File: config.mk
export PLATFORM = ihp-sg13g2
export DESIGN_NAME = sram_arbiter_flat
export DESIGN_NICKNAME = d
export VERILOG_FILES = /design/src/rtl/sram_arbiter_if.sv /design/src/rtl/sram_arbiter.sv /design/src/flat_wrapper.sv
export SDC_FILE = /design/constraint.sdc
export NUM_CORES = 1
export LEC_CHECK = 0
export BUFFER_PORTS_ARGS = -buffer_cell sg13g2_buf_2
export CORE_ASPECT_RATIO = 1.2
export CORE_MARGIN = 18
export CORE_UTILIZATION = 46
export DETAILED_ROUTE_END_ITERATION = 7
export PLACE_DENSITY = 0.9
export SLEW_MARGIN = 5
export SYNTH_ARGS = -nofsm -noshare
export SYNTH_HDL_FRONTEND = slang
export SYNTH_SLANG_ARGS = --single-unit
File: constraint.sdc
create_clock -name clk -period 1.1 [get_ports clk]
set_input_delay 0.165 -clock clk [delete_from_list [all_inputs] [get_ports clk]]
set_output_delay 0.165 -clock clk [all_outputs]
set_load 0.05 [all_outputs]
File: src/rtl/sram_arbiter_if.sv
// CPU-side request/ack signals and the asynchronous SRAM pin bundle for sram_arbiter.
// The slave modport is the arbiter's view; the master modport is the CPU/board view.
interface sram_arbiter_if #(
  parameter int SRAM_AW = 20
);
  logic               if_ce_i;
  logic [31:0]        if_addr_i;
  logic [31:0]        if_data_o;
  logic               if_ack_o;
  logic               if_stallreq_o;
  logic               d_ce_i;
  logic               d_we_i;
  logic [3:0]         d_sel_i;
  logic [31:0]        d_addr_i;
  logic [31:0]        d_data_i;
  logic [31:0]        d_data_o;
  logic               d_ack_o;
  logic               d_stallreq_o;
  logic [SRAM_AW-1:0] sram_addr_o;
  logic [31:0]        sram_data_i;
  logic [31:0]        sram_data_o;
  logic               sram_data_oe_o;
  logic               sram_ce_n_o;
  logic               sram_oe_n_o;
  logic               sram_we_n_o;
  logic [3:0]         sram_be_n_o;

  modport slave (
    input  if_ce_i, if_addr_i, d_ce_i, d_we_i, d_sel_i, d_addr_i, d_data_i, sram_data_i,
    output if_data_o, if_ack_o, if_stallreq_o, d_data_o, d_ack_o, d_stallreq_o,
    output sram_addr_o, sram_data_o, sram_data_oe_o, sram_ce_n_o, sram_oe_n_o,
    output sram_we_n_o, sram_be_n_o
  );

  modport master (
    output if_ce_i, if_addr_i, d_ce_i, d_we_i, d_sel_i, d_addr_i, d_data_i, sram_data_i,
    input  if_data_o, if_ack_o, if_stallreq_o, d_data_o, d_ack_o, d_stallreq_o,
    input  sram_addr_o, sram_data_o, sram_data_oe_o, sram_ce_n_o, sram_oe_n_o,
    input  sram_we_n_o, sram_be_n_o
  );
endinterface

File: src/rtl/sram_arbiter.sv
// Shares one asynchronous SRAM between the fetch and data ports: fixed data priority,
// fixed-length accesses, one-cycle ack pulses and per-port stall requests.
module sram_arbiter #(
  parameter int ACCESS_CYCLES = 2,
  parameter int SRAM_AW       = 20
) (
  input logic           clk,
  input logic           rst,
  sram_arbiter_if.slave bus
);
  typedef enum logic [1:0] {IDLE, ACCESS, DONE} state_t;

  state_t             state;
  logic               owner_d;
  logic [3:0]         cnt;
  logic               ce_n;
  logic               oe_n;
  logic               we_n;
  logic               data_oe;
  logic [3:0]         be_n;
  logic [SRAM_AW-1:0] addr;
  logic [31:0]        wdata;
  logic [31:0]        if_data;
  logic [31:0]        d_data;
  logic               if_ack;
  logic               d_ack;
  logic               unused_addr_bits;

  always_ff @(posedge clk) begin
    if (rst) begin
      state   <= IDLE;
      owner_d <= 1'b0;
      cnt     <= 4'd0;
      ce_n    <= 1'b1;
      oe_n    <= 1'b1;
      we_n    <= 1'b1;
      be_n    <= 4'b1111;
      data_oe <= 1'b0;
      addr    <= '0;
      wdata   <= '0;
      if_data <= '0;
      d_data  <= '0;
    end else begin
      unique case (state)
        IDLE: begin
          if (bus.d_ce_i) begin
            owner_d <= 1'b1;
            addr    <= bus.d_addr_i[SRAM_AW+1:2];
            wdata   <= bus.d_data_i;
            ce_n    <= 1'b0;
            oe_n    <= bus.d_we_i;
            we_n    <= ~bus.d_we_i;
            data_oe <= bus.d_we_i;
            be_n    <= bus.d_we_i ? ~bus.d_sel_i : 4'b0000;
            cnt     <= 4'(ACCESS_CYCLES - 1);
            state   <= ACCESS;
          end else if (bus.if_ce_i) begin
            owner_d <= 1'b0;
            addr    <= bus.if_addr_i[SRAM_AW+1:2];
            ce_n    <= 1'b0;
            oe_n    <= 1'b0;
            we_n    <= 1'b1;
            data_oe <= 1'b0;
            be_n    <= 4'b0000;
            cnt     <= 4'(ACCESS_CYCLES - 1);
            state   <= ACCESS;
          end
        end
        ACCESS: begin
          if (cnt == 4'd0) begin
            // we_n high means this was a read: capture while oe_n is still asserted
            if (we_n) begin
              if (owner_d) d_data  <= bus.sram_data_i;
              else         if_data <= bus.sram_data_i;
            end
            ce_n    <= 1'b1;
            oe_n    <= 1'b1;
            we_n    <= 1'b1;
            be_n    <= 4'b1111;
            data_oe <= 1'b0;
            state   <= DONE;
          end else begin
            cnt <= cnt - 4'd1;
          end
        end
        DONE:    state <= IDLE;
        default: state <= IDLE;
      endcase
    end
  end

  // A requester that withdrew during the access (flush) gets no ack
  assign if_ack = (state == DONE) && !owner_d && bus.if_ce_i;
  assign d_ack  = (state == DONE) &&  owner_d && bus.d_ce_i;

  assign bus.if_ack_o       = if_ack;
  assign bus.d_ack_o        = d_ack;
  assign bus.if_stallreq_o  = bus.if_ce_i & ~if_ack;
  assign bus.d_stallreq_o   = bus.d_ce_i & ~d_ack;
  assign bus.if_data_o      = if_data;
  assign bus.d_data_o       = d_data;
  assign bus.sram_addr_o    = addr;
  assign bus.sram_data_o    = wdata;
  assign bus.sram_data_oe_o = data_oe;
  assign bus.sram_ce_n_o    = ce_n;
  assign bus.sram_oe_n_o    = oe_n;
  assign bus.sram_we_n_o    = we_n;
  assign bus.sram_be_n_o    = be_n;

  assign unused_addr_bits = ^{bus.if_addr_i[31:SRAM_AW+2], bus.if_addr_i[1:0],
                              bus.d_addr_i[31:SRAM_AW+2], bus.d_addr_i[1:0]};
endmodule

File: src/flat_wrapper.sv
// flat-port wrapper written by rule: the top's interface ports become plain ports
module sram_arbiter_flat 
#(
  parameter int ACCESS_CYCLES = 2,
  parameter int SRAM_AW       = 20
)
  (clk, rst, bus_if_ce_i, bus_if_addr_i, bus_d_ce_i, bus_d_we_i, bus_d_sel_i, bus_d_addr_i, bus_d_data_i, bus_sram_data_i, bus_if_data_o, bus_if_ack_o, bus_if_stallreq_o, bus_d_data_o, bus_d_ack_o, bus_d_stallreq_o, bus_sram_addr_o, bus_sram_data_o, bus_sram_data_oe_o, bus_sram_ce_n_o, bus_sram_oe_n_o, bus_sram_we_n_o, bus_sram_be_n_o);
  sram_arbiter_if #(.SRAM_AW(SRAM_AW)) bus_i ();
  input logic clk;
  input logic rst;
  input wire logic [$bits(bus_i.if_ce_i)-1:0] bus_if_ce_i;
  input wire logic [$bits(bus_i.if_addr_i)-1:0] bus_if_addr_i;
  input wire logic [$bits(bus_i.d_ce_i)-1:0] bus_d_ce_i;
  input wire logic [$bits(bus_i.d_we_i)-1:0] bus_d_we_i;
  input wire logic [$bits(bus_i.d_sel_i)-1:0] bus_d_sel_i;
  input wire logic [$bits(bus_i.d_addr_i)-1:0] bus_d_addr_i;
  input wire logic [$bits(bus_i.d_data_i)-1:0] bus_d_data_i;
  input wire logic [$bits(bus_i.sram_data_i)-1:0] bus_sram_data_i;
  output wire logic [$bits(bus_i.if_data_o)-1:0] bus_if_data_o;
  output wire logic [$bits(bus_i.if_ack_o)-1:0] bus_if_ack_o;
  output wire logic [$bits(bus_i.if_stallreq_o)-1:0] bus_if_stallreq_o;
  output wire logic [$bits(bus_i.d_data_o)-1:0] bus_d_data_o;
  output wire logic [$bits(bus_i.d_ack_o)-1:0] bus_d_ack_o;
  output wire logic [$bits(bus_i.d_stallreq_o)-1:0] bus_d_stallreq_o;
  output wire logic [$bits(bus_i.sram_addr_o)-1:0] bus_sram_addr_o;
  output wire logic [$bits(bus_i.sram_data_o)-1:0] bus_sram_data_o;
  output wire logic [$bits(bus_i.sram_data_oe_o)-1:0] bus_sram_data_oe_o;
  output wire logic [$bits(bus_i.sram_ce_n_o)-1:0] bus_sram_ce_n_o;
  output wire logic [$bits(bus_i.sram_oe_n_o)-1:0] bus_sram_oe_n_o;
  output wire logic [$bits(bus_i.sram_we_n_o)-1:0] bus_sram_we_n_o;
  output wire logic [$bits(bus_i.sram_be_n_o)-1:0] bus_sram_be_n_o;
  assign bus_i.if_ce_i = bus_if_ce_i;
  assign bus_i.if_addr_i = bus_if_addr_i;
  assign bus_i.d_ce_i = bus_d_ce_i;
  assign bus_i.d_we_i = bus_d_we_i;
  assign bus_i.d_sel_i = bus_d_sel_i;
  assign bus_i.d_addr_i = bus_d_addr_i;
  assign bus_i.d_data_i = bus_d_data_i;
  assign bus_i.sram_data_i = bus_sram_data_i;
  assign bus_if_data_o = bus_i.if_data_o;
  assign bus_if_ack_o = bus_i.if_ack_o;
  assign bus_if_stallreq_o = bus_i.if_stallreq_o;
  assign bus_d_data_o = bus_i.d_data_o;
  assign bus_d_ack_o = bus_i.d_ack_o;
  assign bus_d_stallreq_o = bus_i.d_stallreq_o;
  assign bus_sram_addr_o = bus_i.sram_addr_o;
  assign bus_sram_data_o = bus_i.sram_data_o;
  assign bus_sram_data_oe_o = bus_i.sram_data_oe_o;
  assign bus_sram_ce_n_o = bus_i.sram_ce_n_o;
  assign bus_sram_oe_n_o = bus_i.sram_oe_n_o;
  assign bus_sram_we_n_o = bus_i.sram_we_n_o;
  assign bus_sram_be_n_o = bus_i.sram_be_n_o;
  sram_arbiter #(.ACCESS_CYCLES(ACCESS_CYCLES), .SRAM_AW(SRAM_AW)) u_core (.clk(clk), .rst(rst), .bus(bus_i));
endmodule
Word-level counts from Yosys, hierarchy flattened --
Index checks and enable logic that the tools add are counted.
Storage, ports and cells: register bits after elaboration 131, bits in latches 0, RAM bits 0, memory bits (read-only) 0, output and inout port bits 128, logic and storage cells 68, memories 0
Cells by class: add/subtract/negate cells 1, $mul 0, divide/modulo/power cells 0, magnitude comparators 0, equality and inequality tests 5, shift-type cells 0, mux-type cells 27, bitwise gates (word level) 7, reductions and logical operators 16
Operators with widths (count):
- two-way mux 20 bit | 2
- two-way mux 4 bit | 7
- one-hot mux 4 bit (2 select lines) | 2
- two-way mux 1 bit | 8
- one-hot mux 1 bit (2 select lines) | 4
- AND reduction 4 bit | 2
- two-way mux 2 bit | 3
- AND reduction 2 bit | 3
- AND reduction 3 bit | 2
- logical AND 1 bit | 4
- zero test 4 bit | 1
- inverter 1 bit | 4
- inverter 4 bit | 1
- one-hot mux 2 bit (2 select lines) | 1
- nonzero test 2 bit | 2
- subtractor 4 x 1 -> 4 bit (second input constant) | 1
- inequality test 3 bit (second input constant) | 1
- AND 1 bit | 2
- == test 2 x 1 -> 1 bit (second input constant) | 1
- == test 2 bit (second input constant) | 1
- zero test 2 bit | 1
- inequality test 2 x 1 -> 1 bit (second input constant) | 1
- inequality test 2 bit (second input constant) | 1
- zero test 1 bit | 1

Depth between registers and ports, before layout --
Gate-level depths: netlist of the first run.
word-level depth 5, depth in mapped cells 7, mapped depth without buffers 3

Worst setup path after synthesis of the first run --
Ideal clock, no wire load.
path kind in2out, from input bus_d_ce_i, to output bus_d_stallreq_o, arrival 1.372 ns, required time 0.935 ns, path slack -0.437 ns, stages on the path 5, path buffers 2, path through buf_1 inv_1 buf_1 nor3_1 nor2_1
On the way: cells in the longest elaborated chain, start to end 3
RTL lines:
- start, declared | RTL line flat_wrapper.sv:13 | input wire logic [$bits(bus_i.d_ce_i)-1:0] bus_d_ce_i;
- logical AND 1 bit | RTL line sram_arbiter.sv:94 | assign d_ack = (state == DONE) && owner_d && bus.d_ce_i;
- net bus_d_ack_o | RTL line flat_wrapper.sv:23 | output wire logic [$bits(bus_i.d_ack_o)-1:0] bus_d_ack_o;
- inverter 1 bit | RTL line sram_arbiter.sv:99 | assign bus.d_stallreq_o = bus.d_ce_i & ~d_ack;
- AND 1 bit | RTL line sram_arbiter.sv:99
- end, declared | RTL line flat_wrapper.sv:24 | output wire logic [$bits(bus_i.d_stallreq_o)-1:0] bus_d_stallreq_o;
The timed path passes the listed nets, and every way through them passes these cells.

Worst setup path in the final report of the first run --
from register u_core.state[0], to output bus_if_ack_o
On the way: cells in the longest elaborated chain, start to end 3
RTL lines:
- start, declared | RTL line sram_arbiter.sv:13 | state_t state;
- start signal, assigned | RTL line sram_arbiter.sv:31 | state <= IDLE;
- start signal, assigned | RTL line sram_arbiter.sv:56 | state <= ACCESS;
- start signal, assigned | RTL line sram_arbiter.sv:66 | state <= ACCESS;
- == test 2 bit | RTL line sram_arbiter.sv:93 | assign if_ack = (state == DONE) && !owner_d && bus.if_ce_i;
- logical AND 1 bit (2 in a row) | RTL line sram_arbiter.sv:93
- end, declared | RTL line flat_wrapper.sv:20 | output wire logic [$bits(bus_i.if_ack_o)-1:0] bus_if_ack_o;
Every way passes these cells.

==> impl_metrics.ini, run 1 <==
[status]
status = finished with violations
violations = fanout limit, setup timing

[logic_synthesis]
syn_area_per_cell_um2 = 19.2
synth_comb_area_leader = simple AND/OR/NAND/NOR gates
synth_top_area_share_pct = 55.1
ys_seq_area_share_pct = 55.1
synth_compound_gate_area_share_pct = 9.50
synthMuxAreaShare_pct = 13.1
synth_seq_cells = 131
synth_cell_types = 29
syn_inst = 608
synth_xor_area_share_pct = 0
yosysWarningCount = 1
yosysTopAreaCell = dfrbpq_1
yosys-top-cells-area = dfrbpq_1 (55%), mux2_1 (13%), nor2b_1 (7.6%), a21oi_1 (4.6%), nor3_1 (3.5%)
synthSimpleGateAreaFrac_pct = 16.1
synth_area_um2 = 11600

[run]
maxCapViolations = 0

[timing]
finalClockSkew_ns = 0.0101
fmax_mhz = 810
fin_tns_setup_ns = -0.784
report.final.slew_viol_count = 0
worst_pin_slew_ns = 0.249
final-setup-viol-count = 16
rsz0062_at_grt = yes
layout_setup_ws_ns = -0.134
relSlewSlack_pct = 90.1
drv_fanout = 1
post-route-min-period_ns = 1.23
finalHoldViolations = 0
finalCritPeriodShare_pct = 112

[route]
drt_iter0_drc = 406
post_drt_wl_per_cell_um = 30.4
via_per_inst = 5.68
drc_errors = 0
drtPass1Iterations = 5
wl_um = 33700
vias = 6300
antenna_left = 0

[worst_setup_path]
end_kind = output port
rrSetupSlack_ns = -0.08
slowest_delay_ns = 0.17
startpoint_type = register
slowest_stage = dfrbpq_1
critPathKind = reg2out
worst_ep_required_time_ns = 0.94
worstPathMaxFanout = 3
cp.arrival_ns = 1.07
cp_cell_sequence = buf_2, nand2b_2, buf_1, nor3_2, buf_8

[min_path]
hold_path_class = in2reg

[floorplan]
die_h_um = 210
initial_core_util_pct = 47.2
tapCellCount = 0
core_area_um2 = 24700
pin_count = 265
dieArea_um2 = 38100
rows = 45
die_x_um = 181

[clock_network]
ctsRootBufferMaster = buf_8
clock-sinks = 131
tritoncts = built
numCtsBuffers = 49
htreeDepth = 5
cts.path.max_buffers = 3
clock_latency_ns = 0.37
path_clk_slew_ns = 0.03

[power_and_ir_drop]
ir_drop_mv = 22.2
p_per_area_nw_per_um2 = 878
total_power_mw = 15.3
p_leak_nw = 625

[global_route]
grt_overflow = 0
grtUsageTotal_pct = 11.6
grt_first_pass_wirelength_um = 49700
grt_pass1_vias = 6418
antenna_found_initial = 0
grt_max_degree = 17

[finish]
area_growth_pct = 49.2
drive_gt1_share_pct = 31.4
n_antenna_cell = 0
seq_area_um2 = 6420
finish.utilization_pct = 70.4
multi_input_area_um2 = 4570
nNetsFinal = 1246
fillers = 999

[placed_design]
numPortBuffers = 240
gp_congestion = 0.584
dp_hpwl_um = 22600
## timing repair
| item | CTS | global route |
|---|---|---|
| hold endpoints to repair | 28 | 1 |
| hold buffers | 28 | 1 |
| setup endpoints to repair | 10 | 104 |
| setup buffers | 2 | 2 |
| gates resized for setup | 12 | 14 |
| pin swaps | 2 | 6 |
## registers in the layout, indices dropped and copies added (netlist names)
| name | flops |
|---|---|
| u_core.bus.sram_oe_n_o | 1 |
| u_core.bus.sram_data_oe_o | 1 |
| u_core.bus.sram_be_n_o | 4 |
| u_core.bus.sram_we_n_o | 1 |
| u_core.cnt | 4 |
| u_core.bus.if_data_o | 32 |
| u_core.state | 2 |
| u_core.owner_d | 1 |
| u_core.bus.d_data_o | 32 |
| u_core.bus.sram_addr_o | 20 |
| u_core.bus.sram_ce_n_o | 1 |
| u_core.bus.sram_data_o | 32 |
## per-stage QoR
step	area [um^2]	hold WS (ns)	cells	worst slack (ns)
6_report	17400	0.00436	1110	-0.134
5_1_grt	17400	0.000140	1110	-0.189
4_1_cts	17300	0.00243	1107	-0.164
3_5_place_dp	15200	0.287	1025	-0.0209
3_3_place_gp	15200	0.280	1023	0.0247
2_1_floorplan	12600	0.274	738	-0.0425
## per-layer routing
metal	global-route usage, %	wire, um	up-vias	part of all wire, %
Metal1	-	-	3090	-
Metal4	1.51	2540	4	7.5
Metal2	30.6	17600	2888	52
Metal3	16.3	13600	318	40
Metal5	0	2	-	0.0059
## power by group
group	switching, mW	internal [mW]
Sequential	0.124	6.84
Clock	1.84	4.31
Combinational	1.28	0.854
Total	3.24	12.0
## cells by family (layout without fill, tap and decap cells)
group	count (synthesis)	after routing
buffers and inverters	72	444
other	1	131
AO/OA/AOI/OAI	115	115
multiplexers	84	84
AND/OR/NAND/NOR	205	205
flip-flops	131	131
## worst max-delay path: cells and delay by family (launching register included)
family	cells	cell delay (ns)
buf+inv	3	0.29
simple gates	2	0.25
flops	1	0.17
## cell type report
cell class	count	area share [%]
inverters	9	0.282
clock buffers	49	8.66
multi-input cells	404	26.3
repair buffers	383	22.2
clock inverters	3	0.0940
tie cells	131	5.47
flip-flops and latches	131	37.0
## synthesized netlist by cell type
cell type  number
nand3_1        32
nor2_1          8
mux2_1         82
buf_4           6
and4_1          2
a221oi_1       10
a21oi_1        59
nand2_1         3
a21o_1          2
or2_2           1
buf_16          3
o21ai_1        43
dfrbpq_1      131
nor3_1         45
nand2b_1        6
nor4_1          2
nor2b_1        98
a22oi_1         1
and2_1          2
mux2_2          2
buf_1          45
nand4_1         1
inv_1           9
buf_8           2
or2_1           3
or4_1           1
nor4_2          1
tiehi           1
buf_2           7
## layout by cell type, fill, tap and decap left out
| cell type | n |
|---|---|
| nand3_1 | 32 |
| and4_1 | 2 |
| or2_1 | 3 |
| dlygate4sd3_1 | 29 |
| or2_2 | 1 |
| dfrbpq_1 | 130 |
| dfrbpq_2 | 1 |
| nor3_2 | 5 |
| nor2_2 | 2 |
| mux2_2 | 2 |
| buf_1 | 69 |
| nor4_2 | 1 |
| nand2_1 | 2 |
| a21oi_2 | 1 |
| inv_1 | 12 |
| a21oi_1 | 58 |
| nand2_2 | 1 |
| a22oi_1 | 1 |
| nor4_1 | 2 |
| a221oi_1 | 10 |
| a21o_1 | 2 |
| and2_1 | 2 |
| o21ai_1 | 43 |
| nor3_1 | 40 |
| buf_16 | 16 |
| mux2_1 | 82 |
| or4_1 | 1 |
| nand2b_2 | 1 |
| nor2b_1 | 98 |
| nor2_1 | 6 |
| buf_4 | 10 |
| buf_2 | 258 |
| buf_8 | 50 |
| nand4_1 | 1 |
| tiehi | 131 |
| nand2b_1 | 5 |
## final timing paths
path / from / end / cells past startpoint
min reg2reg: u_core.bus.sram_addr_o[11]$_SDFFE_PP0P_ / u_core.bus.sram_addr_o[11]$_SDFFE_PP0P_ / 2
max reg2reg: u_core.state[0]$_SDFFE_PP0P_ / u_core.bus.sram_data_o[18]$_SDFFE_PP0P_ / 7
min: bus_d_data_i[12] / u_core.bus.sram_data_o[12]$_SDFFE_PP0P_ / 3
max: u_core.state[0]$_SDFFE_PP0P_ / bus_if_ack_o / 5
Note: power is estimated with default switching activity, not from simulation.
==> run 2: changes to the inputs <==
--- a/config.mk
+++ b/config.mk
@@ -8,9 +8,9 @@
 export BUFFER_PORTS_ARGS = -buffer_cell sg13g2_buf_2
 export CORE_ASPECT_RATIO = 1.2
 export CORE_MARGIN = 18
-export CORE_UTILIZATION = 46
+export CORE_UTILIZATION = 51
 export DETAILED_ROUTE_END_ITERATION = 7
-export PLACE_DENSITY = 0.9
+export PLACE_DENSITY = 0.94
 export SLEW_MARGIN = 5
 export SYNTH_ARGS = -nofsm -noshare
 export SYNTH_HDL_FRONTEND = slang
==> constraint.sdc (replaced) <==
create_clock -name clk -period 1.3 [get_ports clk]
set_input_delay 0.195 -clock clk [delete_from_list [all_inputs] [get_ports clk]]
set_output_delay 0.195 -clock clk [all_outputs]
set_load 0.05 [all_outputs]
==> impl_metrics.ini, run 2 (same netlist as run 1, synthesis figures left out) <==
[worst_setup_path]
cp.arrival_ns = 1.06
cp_top_family = simple AND/OR/NAND/NOR gates
startpoint_type = register
worst_ep_required_time_ns = 1.11
r2r-start = u_core.state[1]$_SDFFE_PP0P_
worstRegToRegCells = 5
rrSetupSlack_ns = 0.11
critPathKind = reg2out
worst-path-stages = 3
critPathBufInv = 1
cp_cell_sequence = nand2b_1, nor3_1, buf_2
slowest_delay_ns = 0.20
worstPathMaxFanout = 5
reg2reg_to = u_core.bus.sram_data_o[18]$_SDFFE_PP0P_
slowest_stage = dfrbpq_1
end_kind = output port

[min_path]
whs_endpoint = u_core.bus.sram_data_o[29]$_SDFFE_PP0P_
hold_path_class = in2reg
hold_path_depth = 3
hold_start = bus_d_data_i[29]

[floorplan]
tapCellCount = 0
die_h_um = 202
pin_count = 265
core_area_um2 = 22300
initial_core_util_pct = 52.2
die_x_um = 174
rows = 43
dieArea_um2 = 35100

[placed_design]
place_inst = 1009
numPortBuffers = 240
dp_hpwl_um = 22000
gp_congestion = 0.582

[finish]
area_growth_pct = 42.2
nNetsFinal = 1204
layout_commonest_cell = buf_2
finish.utilization_pct = 74.2
n_antenna_cell = 0
drive_gt1_share_pct = 30.1
fillers = 885
finalNonFillerCells = 1068
layout_common_cells = buf_2 (260), tiehi (131), dfrbpq_1 (130)

[route]
wl_metal3_um = 12400
drt-metal2-wl_um = 16300
drtPass1Iterations = 4
post_drt_wl_per_cell_um = 27.9
routed-wl-metal4_um = 1090
drc_errors = 0
vias = 5925
drt_iter0_drc = 367
wl_um = 29800
antenna_left = 0
via_per_inst = 5.55

[clock_network]
clock_latency_ns = 0.36
path_clk_slew_ns = 0.03
cts_setup_buffers = 0
ctsRootBufferMaster = buf_8
numCtsBuffers = 49
tritoncts = built
cts.path.max_buffers = 3
clock-sinks = 131
htreeDepth = 5

[global_route]
grt_pass1_vias = 6013
antenna_found_initial = 0
grt_max_degree = 17
grtUsageTotal_pct = 11.2
grt_first_pass_wirelength_um = 43800
grt_overflow = 0

[timing]
whs_ns = 0.0162
final-setup-viol-count = 0
drv_fanout = 1
worst_pin_slew_ns = 0.286
report.final.slew_viol_count = 0
finalCritPeriodShare_pct = 96.3
finalClockSkew_ns = 0.00793
rsz0062_at_grt = yes
fmax_mhz = 799
relSlewSlack_pct = 88.6
finalHoldViolations = 0
post-route-min-period_ns = 1.25

[run]
maxCapViolations = 0

[status]
status = finished with violations
violations = fanout limit

[power_and_ir_drop]
p_leak_nw = 510
total_power_mw = 12.7
ir_drop_mv = 7.73
p_per_area_nw_per_um2 = 764
-- run 2: power by group --
part,total (mW),switching (mW),internal (mW)
Sequential,5.89,0.0966,5.79
Combinational,1.63,1.03,0.604
Clock,5.13,1.49,3.65
Total,12.7,2.61,10.0
-- run 2: final cells by class --
class / instances / area (um^2) / area share [%]
flip-flops and latches: 131 / 6420 / 38.8
repair buffers: 341 / 3100 / 18.7
clock inverters: 3 / 16.3 / 0.0986
multi-input cells: 404 / 4520 / 27.3
inverters: 9 / 49.0 / 0.296
tie cells: 131 / 951 / 5.74
clock buffers: 49 / 1500 / 9.08
-- run 2: tightest hold or removal path, stage by stage --
cell,delay (ns)
buf_2,0.06
nand3_1,0.04
a21oi_1,0.05
-- run 2: metal layers --
metal / track usage (%) / vias to the layer above / part of all wire (%)
Metal2: 30.3 / 2714 / 55
Metal3: 16.2 / 189 / 42
Metal5: 0 / - / 0
Metal1: - / 3022 / -
Metal4: 0.0664 / 0 / 3.7
-- run 2: worst max path at each step --
stage,startpoint,end,slack [ns]
after floorplan,bus_d_ce_i,bus_d_stallreq_o,0.03
after global placement,u_core.cnt[3]$_SDFFE_PP0P_,u_core.bus.if_data_o[26]$_SDFFE_PP0P_,0.08
after detailed placement,u_core.cnt[3]$_SDFFE_PP0P_,u_core.bus.if_data_o[28]$_SDFFE_PP0P_,0.02
after CTS,u_core.cnt[3]$_SDFFE_PP0P_,u_core.bus.if_data_o[28]$_SDFFE_PP0P_,0.02
after global routing,u_core.state[1]$_SDFFE_PP0P_,bus_if_ack_o,-0.009
final,u_core.state[0]$_SDFFE_PP0P_,bus_if_ack_o,0.05
-- run 2: repair_timing --
| item | 4_1_cts | 5_1_grt |
|---|---|---|
| gates resized for setup | 0 | 2 |
| setup endpoints to repair | 0 | 14 |
| hold buffers | 5 | 2 |
| hold endpoints to repair | 5 | 2 |
-- run 2: metrics by stage --
step	TNS, ns	area (um^2)	setup WS [ns]
after floorplan	0	12600	0.0338
after global placement	0	14900	0.0818
after detailed placement	0	14900	0.0239
after CTS	0	16500	0.0229
after global routing	-0.00942	16600	-0.00942
final	0	16600	0.0479
